==> config.mk <==
export PLATFORM = ihp-sg13g2
export DESIGN_NAME = mpc_rob
export DESIGN_NICKNAME = d
export VERILOG_FILES = /design/src/rtl/mpc_rob.sv
export SDC_FILE = /design/constraint.sdc
export NUM_CORES = 1
export LEC_CHECK = 0
export ABC_AREA = 1
export BUFFER_PORTS_ARGS = -buffer_cell sg13g2_buf_4
export CAP_MARGIN = 20
export CORE_ASPECT_RATIO = 0.6
export CORE_UTILIZATION = 45
export CTS_CLUSTER_DIAMETER = 40
export DETAILED_ROUTE_END_ITERATION = 8
export PLACE_DENSITY = 0.62
export SETUP_SLACK_MARGIN = 0.02
export SLEW_MARGIN = 20
export SYNTH_ARGS = -nofsm -noshare
export SYNTH_HDL_FRONTEND = slang
export SYNTH_SLANG_ARGS = --single-unit
==> constraint.sdc <==
create_clock -name clk_i -period 2.1 [get_ports clk_i]
set_input_delay 0.42 -clock clk_i [delete_from_list [all_inputs] [get_ports clk_i]]
set_output_delay 0.42 -clock clk_i [all_outputs]
set_load 0.05 [all_outputs]
==> src/rtl/mpc_rob.sv <==
// Per-channel read reorder buffer: hands out rob_ids in order, absorbs
// out-of-order bank read returns, and releases them to the channel in
// allocation order.
module mpc_rob #(
  parameter int         ROB_SIZE   = 8,
  parameter logic [1:0] CHANNEL_ID = 2'd0
) (
  input  logic         clk_i,
  input  logic         rst_i,
  input  logic         alloc_valid_i,
  output logic         alloc_ready_o,
  output logic [2:0]   alloc_id_o,
  input  logic         rsp_valid_i,
  input  logic [132:0] rsp_i,
  output logic         out_valid_o,
  input  logic         out_ready_i,
  output logic [127:0] out_rsp_o,
  output logic [3:0]   count_o,
  output logic         err_o
);
  localparam int IW = (ROB_SIZE > 1) ? $clog2(ROB_SIZE) : 1;

  logic [IW-1:0]       head;
  logic [IW-1:0]       tail;
  logic [3:0]          count;
  logic [ROB_SIZE-1:0] alloc_q;
  logic [ROB_SIZE-1:0] filled_q;
  logic [127:0]        data_q [ROB_SIZE];
  logic                err_q;

  logic [1:0]   rsp_ch;
  logic [2:0]   rsp_id;
  logic [127:0] rsp_data;
  logic [IW-1:0] idx;
  logic hit;
  logic in_range;
  logic fill_ok;
  logic do_alloc;
  logic do_release;

  assign rsp_ch   = rsp_i[132:131];
  assign rsp_id   = rsp_i[130:128];
  assign rsp_data = rsp_i[127:0];
  assign idx      = rsp_id[IW-1:0];

  // A fill is legal only into an entry allocated in an earlier cycle and
  // not yet filled; alloc_q is registered, so the entry being allocated
  // this cycle still reads as unallocated.
  assign hit      = rsp_valid_i && (rsp_ch == CHANNEL_ID);
  assign in_range = (32'(rsp_id) < ROB_SIZE);
  assign fill_ok  = hit && in_range && alloc_q[idx] && !filled_q[idx];

  // Ready depends only on the registered count, so a release does not
  // reopen allocation until the following cycle.
  assign alloc_ready_o = (count < 4'(ROB_SIZE));
  assign alloc_id_o    = 3'(tail);
  assign do_alloc      = alloc_valid_i && alloc_ready_o;

  assign out_valid_o = alloc_q[head] && filled_q[head];
  assign out_rsp_o   = data_q[head];
  assign do_release  = out_valid_o && out_ready_i;

  assign count_o = count;
  assign err_o   = err_q;

  // Pointer, occupancy, entry-status and error-pulse registers.
  always_ff @(posedge clk_i) begin
    if (rst_i) begin
      head     <= '0;
      tail     <= '0;
      count    <= '0;
      alloc_q  <= '0;
      filled_q <= '0;
      err_q    <= 1'b0;
    end else begin
      if (do_alloc) begin
        alloc_q[tail]  <= 1'b1;
        filled_q[tail] <= 1'b0;
        tail           <= tail + 1'b1;
      end
      if (do_release) begin
        alloc_q[head]  <= 1'b0;
        filled_q[head] <= 1'b0;
        head           <= head + 1'b1;
      end
      if (fill_ok) begin
        filled_q[idx] <= 1'b1;
      end
      err_q <= hit && !fill_ok;
      case ({do_alloc, do_release})
        2'b10:   count <= count + 4'd1;
        2'b01:   count <= count - 4'd1;
        default: count <= count;
      endcase
    end
  end

  // Payload storage; no reset needed since filled_q gates its visibility.
  always_ff @(posedge clk_i) begin
    if (fill_ok && !rst_i) begin
      data_q[idx] <= rsp_data;
    end
  end

endmodule
==> summary.txt, run 1 <==
Outcome - complete, but fails checks
Failing checks - max-fanout violations
DR WL Metal4 - 2500 um
Yosys cell types - 33
Max-fanout violation count - 1
Hold Crit Class - input pin to flop
Worst-margin pin slew - 0.287 ns
Post-synth top area share - 0.544
Vias/cell - 5.45
Primary FF master, synth - dfrbpq_1
Worst Setup End Kind - output port
Final slew viol count - 0
Htree depth - 5
#FFs+latches synth - 1054
YS warnings - 1
Crit path max fanout - 8
Worst IR drop on VDD - 13.1 mV
Die width - 628 um
Data required, critical path - 1.68 ns
Ant. Diodes - 0
Crit start category - flop
Setup violations, final - 0
Tot GR Track Use - 0.101
Flop pwr share - 0.511
Gate Count Post-Synth - 5525
Nets - 7544
Setup CP Type - flop to output port
Minimum clock period - 2.05 ns
Layout area overhead - 31.1%
Static Leakage - 6240 nW
Clock sinks - 1054
Setup Skew - 0.0194 ns
Initial antenna violation count - 0
Synth top area cells - dfrbpq_1 54%, o21ai_1 17%, nand2_1 6.3%
Iter 0 DRT Violations - 1682
First-pass GRT wire length - 297000 um
Top routing layer used - Metal4
Seq/Total Area, Yosys - 0.544
Final WL - 197000 um
Pin count of the biggest net entering global routing - 17
Share of cells above drive strength 1 - 0.209
HPWL after DPL - 148000 um
Row cnt - 93
Endpoints failing hold - 0
Post-route ant nets - 0
Power Internal - 46.0 mW
Clock network power share - 0.466
Placer Congestion - 0.481
Clock Latency Late Sink - 0.44 ns
Fin crit share - 0.974
Rel. slew slack - 0.886
Pwr Total - 54.5 mW
Initial Util - 0.456
Grt ovf - 0
Setup TNS - 0 ns
Via Count - 41100
Max Clk Rate - 489 MHz
# hold bufs at CTS - 0
CORE AREA - 208000 um2
Metal3 wire len - 100000 um
Dominant cell type by area after synthesis - dfrbpq_1
DR WL/cell - 26.2 um
Commonest cells after routing, fill and taps aside - 1807 x o21ai_1, 1054 x tiehi, 1051 x dfrbpq_1, 821 x nand2_1, 434 x inv_1
Most common cell after layout, fill and taps aside - o21ai_1
Max Buffers Root-to-Sink - 4
Vias in the first global route - 43100
Tapcells - 0
Clock Pin Slew Worst Setup and Hold Paths - 0.02 ns
CTS Root Cell - buf_16
CP Data Arrival Time - 1.63 ns
Die area - 246000 um2
CTS tree - done
Syn_area_per_cell - 17.2 um2
RSZ-0062 raised after global routing - true
Combinational power share - 0.022
Switch share - 0.157
Total net switching power - 8.55 mW
Power density cells - 438 nW/um2
Port Buffer Count - 275
DRT Pass-1 Iters - 4
Max Cap Violations - 0
Metal2 wire length - 93900 um
Cell area after synthesis - 95000 um2
Die height - 391 um
Residual DRC count - 0
CTS buffer count - 220
Ports - 276
==> timing repair <==
| item | in CTS | in global routing |
|---|---|---|
| setup buffers | 9 | 27 |
| resized for setup | 606 | 298 |
| cloned | 0 | 0 |
| endpoints found under the setup margin | 128 | 128 |
| pin swaps | 76 | 109 |
==> worst max-delay path, cell delays in order (launching register included) <==
cell,delay [ns]
dfrbpq_2,0.23
inv_4,0.06
buf_16,0.09
buf_16,0.09
buf_16,0.07
buf_16,0.08
buf_16,0.07
o21ai_1,0.13
o21ai_1,0.09
mux2_2,0.17
buf_8,0.10
==> per-stage QoR <==
stage                     setup slack [ns]  instance area (um2)  std cells  hold slack [ns]  utilization
after detailed placement           -0.0380               106000       7153            0.280        0.507
after global placement              0.0732               106000       7147            0.277        0.506
after CTS                          -0.0757               122000       7507           0.0552        0.583
after global routing                -0.153               124000       7530           0.0588        0.597
after floorplan                      0.463               103000       6578            0.267            -
final                               0.0539               124000       7530            0.167        0.597
==> flip-flops by register name (all words and copies together), names as in the netlist, named ones only <==
name,cells
filled_q,8
data_q,1024
count_o,4
err_o,1
alloc_q,8
alloc_id_o,3
head,3
==> cell type report <==
type / count / area, um2
fillers: 10700 / 83900
flip-flops and latches: 1054 / 51600
multi-input cells: 3607 / 33200
repair buffers: 1052 / 17400
clock buffers: 270 / 11600
tie cells: 1054 / 7650
inverters: 417 / 2360
clock inverters: 76 / 562
==> worst paths after layout <==
| path | startpoint | end | slack (ns) | depth (start not counted) |
|---|---|---|---|---|
| setup / recovery | flop | out_rsp_o[43] | 0.05 | 10 |
| hold / removal | rst_i | head[0] | 0.17 | 2 |
| setup reg to reg | filled_q[2] | data_q[4][46] | 0.45 | 11 |
| hold reg to reg | data_q[1][14] | data_q[1][14] | 0.28 | 2 |
==> power groups by stage <==
stage               registers (mW)  clock network, mW  logic, mW
CTS                           27.9               25.6       1.19
floorplan                     28.0                  0      0.717
finish                        27.9               25.4       1.22
detailed placement            28.1                  0       1.13
global placement              28.1                  0       1.12
global route                  27.9               26.5       1.37
==> kinds of logic (layout without fill, tap and decap cells) <==
logic type / count (synthesis) / after routing / synth area share
xor+xnor: 2 / 2 / 0.000306
mux: 128 / 128 / 0.0244
simple gates: 1388 / 1388 / 0.117
other cells: 1 / 1054 / 0.0000764
flops: 1054 / 1054 / 0.544
buf+inv: 863 / 1815 / 0.114
compound gates: 2089 / 2089 / 0.200
==> routing by layer <==
layer / track usage / vias to the layer above
Metal1: - / 22100
Metal5: 0 / -
Metal4: 0.000704 / 0
Metal3: 0.192 / 437
Metal2: 0.210 / 18500
==> synthesized netlist by cell type, types with 6 or more instances <==
cell and n:
a21oi_1 270, a22oi_1 6, buf_1 129, buf_16 58, buf_2 70, buf_4 15, buf_8 174, dfrbpq_1 1054
inv_1 408, mux2_1 128, nand2_1 821, nand2_2 249, nand3_1 16, nor2_1 272, nor3_1 8, nor3_2 8
o21ai_1 1807
No activity file was read; power rests on OpenSTA's default activity.
==> run 2, diff against run 1 <==
RECOVER_POWER = 100   (was unset)
==> run 2 against run 1 <==
The run still ends with max-fanout violations unresolved; global-route usage unchanged; die area unchanged; maximum frequency down 2.2%; register-to-register slack lost 0.38 ns; cell area is 1.1% lower; sequential power barely moved; routed wire length is essentially flat; non-clock buffer count stayed put; count of clock-buffer cells in the layout unchanged; clock power hardly changed; worst setup slack got worse by 0.046 ns; combinational power about the same.
==> summary.txt, run 2 (same netlist as run 1, synthesis figures left out) <==
Initial Util - 0.456 (unchanged)
Hold Crit Class - input pin to flop (unchanged)
Nets - 7544 (unchanged)
First-pass GRT wire length - 297000 um (unchanged)
Vias/cell - 5.46 (was 5.45)
Clock sinks - 1054 (unchanged)
Power density cells - 443 nW/um2 (was 438 nW/um2)
Vias in the first global route - 43100 (unchanged)
Iter 0 DRT Violations - 1643 (was 1682)
Crit path largest cell delay - 0.32 ns (was 0.23 ns)
Tot GR Track Use - 0.101 (unchanged)
CP Data Arrival Time - 2.37 ns (was 1.63 ns)
Row cnt - 93 (unchanged)
Share of cells above drive strength 1 - 0.184 (was 0.209)
Crit start category - input pin (was flop)
Minimum clock period - 2.09 ns (was 2.05 ns)
Worst-margin pin slew - 0.391 ns (was 0.287 ns)
Worst IR drop on VDD - 14.1 mV (was 13.1 mV)
Via Count - 41100 (about the same)
Crit path max fanout - 8 (unchanged)
DR WL Metal4 - 2840 um (was 2500 um)
Most used cell, CP - buf_1 (was buf_16)
Combinational power share - 0.022 (about the same)
Final Instance Area - 123000 um2 (was 124000 um2)
Layout area overhead - 29.6% (was 31.1%)
Largest regs - data_q: 1024 flops, alloc_q: 8 flops, filled_q: 8 flops (unchanged)
Final slew viol count - 0 (unchanged)
DR WL/cell - 26.2 um (about the same)
Worst Setup End Kind - flop (was output port)
Max Clk Rate - 478 MHz (was 489 MHz)
CORE AREA - 208000 um2 (unchanged)
CTS Root Cell - buf_16 (unchanged)
Max-fanout violation count - 1 (unchanged)
DRT Pass-1 Iters - 5 (was 4)
Outcome - complete, but fails checks (unchanged)
Die area - 246000 um2 (unchanged)
Clock network power share - 0.467 (was 0.466)
HPWL after DPL - 148000 um (unchanged)
Rel. slew slack - 0.844 (was 0.886)
Register with the most flip-flops - data_q (unchanged)
RSZ-0062 raised after global routing - true (unchanged)
Switch share - 0.157 (about the same)
Setup violations, final - 0 (unchanged)
Power Internal - 46.0 mW (about the same)
Final worst setup slack - 0.00778 ns (was 0.0539 ns)
Clock Pin Slew Worst Setup and Hold Paths - 0.02 ns (about the same)
Worst r2r path cells - 11 (unchanged)
Cells along the critical path - buf_4 -> inv_16 -> nor3_2 -> a22oi_1 -> nand2_2 -> a21oi_1 -> and3_1 -> and2_1 -> nand3_1 -> buf_1 -> buf_1 -> buf_4 -> buf_1 -> nand2_1 -> o21ai_1 (was inv_4 -> buf_16 -> buf_16 -> buf_16 -> buf_16 -> buf_16 -> o21ai_1 -> o21ai_1 -> mux2_2 -> buf_8)
Fin crit share - 0.996 (was 0.974)
Max reg flops - 1024 (unchanged)
Endpoints failing hold - 0 (unchanged)
Total net switching power - 8.55 mW (about the same)
Commonest cells after routing, fill and taps aside - 1807 x o21ai_1, 1054 x tiehi, 1051 x dfrbpq_1, 831 x nand2_1, 439 x buf_1 (was 1807 x o21ai_1, 1054 x tiehi, 1051 x dfrbpq_1, 821 x nand2_1, 434 x inv_1)
Placer Congestion - 0.481 (unchanged)
Residual DRC count - 0 (unchanged)
Fill cells - 10800 (was 10700)
Port Buffer Count - 275 (unchanged)
CTS buffer count - 220 (unchanged)
Failing checks - max-fanout violations (unchanged)
Ant. Diodes - 0 (unchanged)
Pin count of the biggest net entering global routing - 17 (unchanged)
Flop pwr share - 0.511 (about the same)
Worst path slowest cell - buf_1 (was dfrbpq_2)
Max Buffers Root-to-Sink - 4 (unchanged)
DP Area - 106000 um2 (unchanged)
Die height - 391 um (unchanged)
Grt ovf - 0 (unchanged)
Htree depth - 5 (unchanged)
Post-route ant nets - 0 (unchanged)
Most common cell after layout, fill and taps aside - o21ai_1 (unchanged)
Tapcells - 0 (unchanged)
Hold path depth - 2 (unchanged)
Data required, critical path - 2.38 ns (was 1.68 ns)
Static Leakage - 6270 nW (was 6240 nW)
Die width - 628 um (unchanged)
Register area - 51600 um2 (unchanged)
Setup CP Type - input pin to flop (was flop to output port)
CTS tree - done (unchanged)
Initial antenna violation count - 0 (unchanged)
# hold bufs at CTS - 0 (unchanged)
Max Cap Violations - 0 (unchanged)
Clock Latency Late Sink - 0.44 ns (about the same)
Ports - 276 (unchanged)
Multi-input logic area - 33200 um2 (about the same)
Final WL - 197000 um (about the same)
Setup WS pre-CTS - -0.0380 ns (unchanged)
Metal2 wire length - 93500 um (was 93900 um)
Metal3 wire len - 101000 um (was 100000 um)
Setup Skew - 0.0193 ns (was 0.0194 ns)
==> run 2: cell types whose count changed in the layout (fill, tap and decap cells not counted), sizes merged <==
cell,delta
buf,-2
dlygate4sd2,+2
==> run 2: worst max-delay path: cells and delay by family <==
| kind | cells | cell delay [ns] |
|---|---|---|
| AO/OA/AOI/OAI | 3 | 0.22 |
| buffers and inverters | 6 | 1.12 |
| AND/OR/NAND/NOR | 6 | 0.61 |
==> run 2: path summary, 6_finish.rpt <==
check | from | to | slack (ns)
hold reg to reg | data_q[1][14] | data_q[1][14] | 0.28
hold / removal | rst_i | head[0] | 0.17
setup reg to reg | filled_q[2] | data_q[4][38] | 0.07
setup / recovery | rsp_i[129] | data_q[5][44] | 0.008
==> run 2: area by class of cell <==
cell class | instances | area share
Sequential cell | 1054 | 0.419
Multi-Input combinational cell | 3607 | 0.269
Timing Repair Buffer | 1052 | 0.131
Clock buffer | 270 | 0.0943
Tie cell | 1054 | 0.0621
Inverter | 417 | 0.0191
Clock inverter | 76 | 0.00457
==> run 2: through the flow <==
stage	TNS (ns)	utilization	power (mW)	instances	hold WS, ns
after floorplan	0	-	28.8	6578	0.267
after global placement	0	0.506	29.2	7147	0.277
after detailed placement	-0.164	0.507	29.2	7153	0.280
after CTS	-2.92	0.583	54.7	7507	0.0552
after global routing	-13.80	0.591	55.8	7530	0.0588
final	0	0.591	54.5	7530	0.166
==> run 2: power by group through the flow <==
stage / sequential [mW] / clock (mW) / combinational [mW]
floorplan: 28.0 / 0 / 0.717
global placement: 28.1 / 0 / 1.12
detailed placement: 28.1 / 0 / 1.13
CTS: 27.9 / 25.6 / 1.19
global route: 27.9 / 26.5 / 1.37
finish: 27.9 / 25.4 / 1.22
==> run 2: repair_timing <==
item / in CTS / in global routing
resized for setup: 606 / 298
endpoints found under the setup margin: 128 / 128
setup buffers: 9 / 27
endpoints found under the hold margin: 0 / 0
pin swaps: 76 / 109
cloned: 0 / 0
==> run 2: layer usage <==
| layer | share of wire | global-route usage |
|---|---|---|
| Metal4 | 0.014 | 0.000704 |
| Metal5 | 0.00026 | 0 |
| Metal3 | 0.51 | 0.192 |
| Metal2 | 0.47 | 0.210 |
==> run 3, diff against run 2 <==
clock period = 2.4 ns   (was 2.1 ns; I/O delays follow)
==> run 3 against run 2 <==
The run still ends with max-fanout violations unresolved; first-iteration DRC count is 2.5% higher; worst setup slack better by 0.075 ns; utilization is 3.2 points lower; count of clock-buffer cells in the layout is 9 lower; routed wire length is 1.1% lower; critical path type unchanged; largest power group unchanged.
==> summary.txt, run 3 (same netlist as run 1, synthesis figures left out) <==
Die width - 628 um (unchanged)
Ports - 276 (unchanged)
Tapcells - 0 (unchanged)
Worst Setup End Kind - flop (unchanged)
Reg2reg setup slack - 0.39 ns (was 0.07 ns)
Data required, critical path - 2.70 ns (was 2.38 ns)
HPWL after DPL - 148000 um (about the same)
Fill cells - 11400 (was 10800)
Static Leakage - 6480 nW (was 6270 nW)
Setup TNS - 0 ns (unchanged)
Failing checks - max-fanout violations (unchanged)
Register area - 51600 um2 (about the same)
CORE AREA - 208000 um2 (unchanged)
Commonest cells after routing, fill and taps aside - 1807 x o21ai_1, 1054 x tiehi, 1052 x dfrbpq_1, 943 x nand2_1, 522 x buf_1 (was 1807 x o21ai_1, 1054 x tiehi, 1051 x dfrbpq_1, 831 x nand2_1, 439 x buf_1)
Vias/cell - 5.46 (about the same)
Initial Util - 0.456 (unchanged)
Nets - 7501 (was 7544)
Worst Setup SP - rsp_i[129] (unchanged)
Endpoints failing hold - 0 (unchanged)
Row cnt - 93 (unchanged)
Worst IR drop on VDD - 19.8 mV (was 14.1 mV)
Clock sinks - 1054 (unchanged)
Crit start category - input pin (unchanged)
Ant. Diodes - 0 (unchanged)
Via Count - 40800 (was 41100)
Worst-margin pin slew - 0.342 ns (was 0.391 ns)
Most common cell after layout, fill and taps aside - o21ai_1 (unchanged)
Final Instance Count excl. Fillers - 7476 (was 7530)
Vias in the first global route - 43100 (about the same)
Setup CP Type - input pin to flop (unchanged)
Residual DRC count - 0 (unchanged)
Hold EP - alloc_id_o[1] (was head[0])
Clock Pin Slew Worst Setup and Hold Paths - 0.02 ns (about the same)
Port Buffer Count - 275 (unchanged)
RR Startpoint - filled_q[6] (was filled_q[2])
HP Start - rst_i (unchanged)
Max reg flops - 1024 (unchanged)
# hold bufs at CTS - 0 (unchanged)
Grt ovf - 0 (unchanged)
Max-fanout violation count - 1 (unchanged)
Max Cap Violations - 0 (unchanged)
Fin crit share - 0.965
Placer Congestion - 0.480 (was 0.481)
Setup Skew - 0.0279 ns (was 0.0193 ns)
Multi-input logic area - 32100 um2 (was 33200 um2)
CP Data Arrival Time - 2.61 ns (was 2.37 ns)
Pin count of the biggest net entering global routing - 17 (unchanged)
Max Clk Rate - 432 MHz
Tot GR Track Use - 0.100 (was 0.101)
Reg-to-Reg End - data_q[4][115] (was data_q[4][38])
Register with the most flip-flops - data_q (unchanged)
Minimum clock period - 2.32 ns
Crit path max fanout - 8 (unchanged)
Rel. slew slack - 0.864 (was 0.844)
Hold path depth - 2 (unchanged)
Die height - 391 um (unchanged)
Iter 0 DRT Violations - 1684 (was 1643)
Largest regs - data_q: 1024 flops, alloc_q: 8 flops, filled_q: 8 flops (unchanged)
DR WL/cell - 26.1 um (was 26.2 um)
Initial antenna violation count - 0 (unchanged)
Share of cells above drive strength 1 - 0.130 (was 0.184)
Worst r2r path cells - 11 (unchanged)
DP Area - 105000 um2 (was 106000 um2)
Power density cells - 404 nW/um2 (was 443 nW/um2)
Setup violations, final - 0 (unchanged)
Clock Latency Late Sink - 0.44 ns (about the same)
Hold Crit Class - input pin to flop (unchanged)
Max Buffers Root-to-Sink - 4 (unchanged)
CTS tree - done (unchanged)
Layout area overhead - 22.5% (was 29.6%)
CTS Root Cell - buf_16 (unchanged)
RSZ-0062 raised after global routing - true (unchanged)
Final slew viol count - 0 (unchanged)
Placed insts - 7139 (was 7153)
Outcome - complete, but fails checks (unchanged)
Final WL - 195000 um (was 197000 um)
WHS - 0.208 ns (was 0.166 ns)
Die area - 246000 um2 (unchanged)
DRT Pass-1 Iters - 5 (unchanged)
First-pass GRT wire length - 297000 um (about the same)
Final Instance Area - 116000 um2 (was 123000 um2)
CTS buffer count - 217 (was 220)
Htree depth - 5 (unchanged)
Post-route ant nets - 0 (unchanged)
Finished Core Util - 0.558 (was 0.591)
-- run 3: where the power goes --
part	switching (mW)	internal, mW
Sequential	0.125	24.3
Combinational	0.704	0.303
Clock	6.53	15.1
-- run 3: worst max-delay path by stage --
| stage | to |
|---|---|
| finish | data_q[6][96] |
| global route | out_rsp_o[72] |
| global placement | data_q[7][30] |
| detailed placement | data_q[0][80] |
| CTS | out_rsp_o[55] |
| floorplan | data_q[0][0] |
-- run 3: what timing repair did --
item                                    4_1_cts  5_1_grt
resized for setup                           124      181
pin swaps                                     4        6
setup buffers                                 2        4
endpoints found under the setup margin      126      119
-- run 3: metrics by stage --
step	total power, mW	setup slack, ns
floorplan	25.2	0.703
global placement	25.6	0.149
detailed placement	25.6	0.111
CTS	47.2	0.0159
global route	48.1	0.00731
finish	47.0	0.0832
-- run 3: per-layer routing --
layer / GRT usage / up-vias / wire [um]
Metal1: - / 22000 / -
Metal2: 0.211 / 18500 / 91900
Metal3: 0.191 / 380 / 101000
Metal4: 0.0000168 / 0 / 2120
Metal5: 0 / - / 0
-- run 3: final cells by class --
type                       count  share of cell area
timing repair buffer        1012              0.0938
clock buffer                 261              0.0965
tie                         1054              0.0657
multi-input combinational   3607               0.276
clock inverter                71             0.00440
inverter                     417              0.0202
sequential                  1054               0.444
-- run 3: critical path, stage by stage --
cell and delay (ns):
buf_1 0.25, inv_16 0.06, nor3_1 0.25, a22oi_1 0.17
nand2_2 0.06, a21oi_1 0.04, and3_1 0.08, and2_1 0.14
nand3_1 0.12, buf_1 0.28, buf_1 0.32, buf_1 0.22
nand2_1 0.07, o21ai_1 0.05
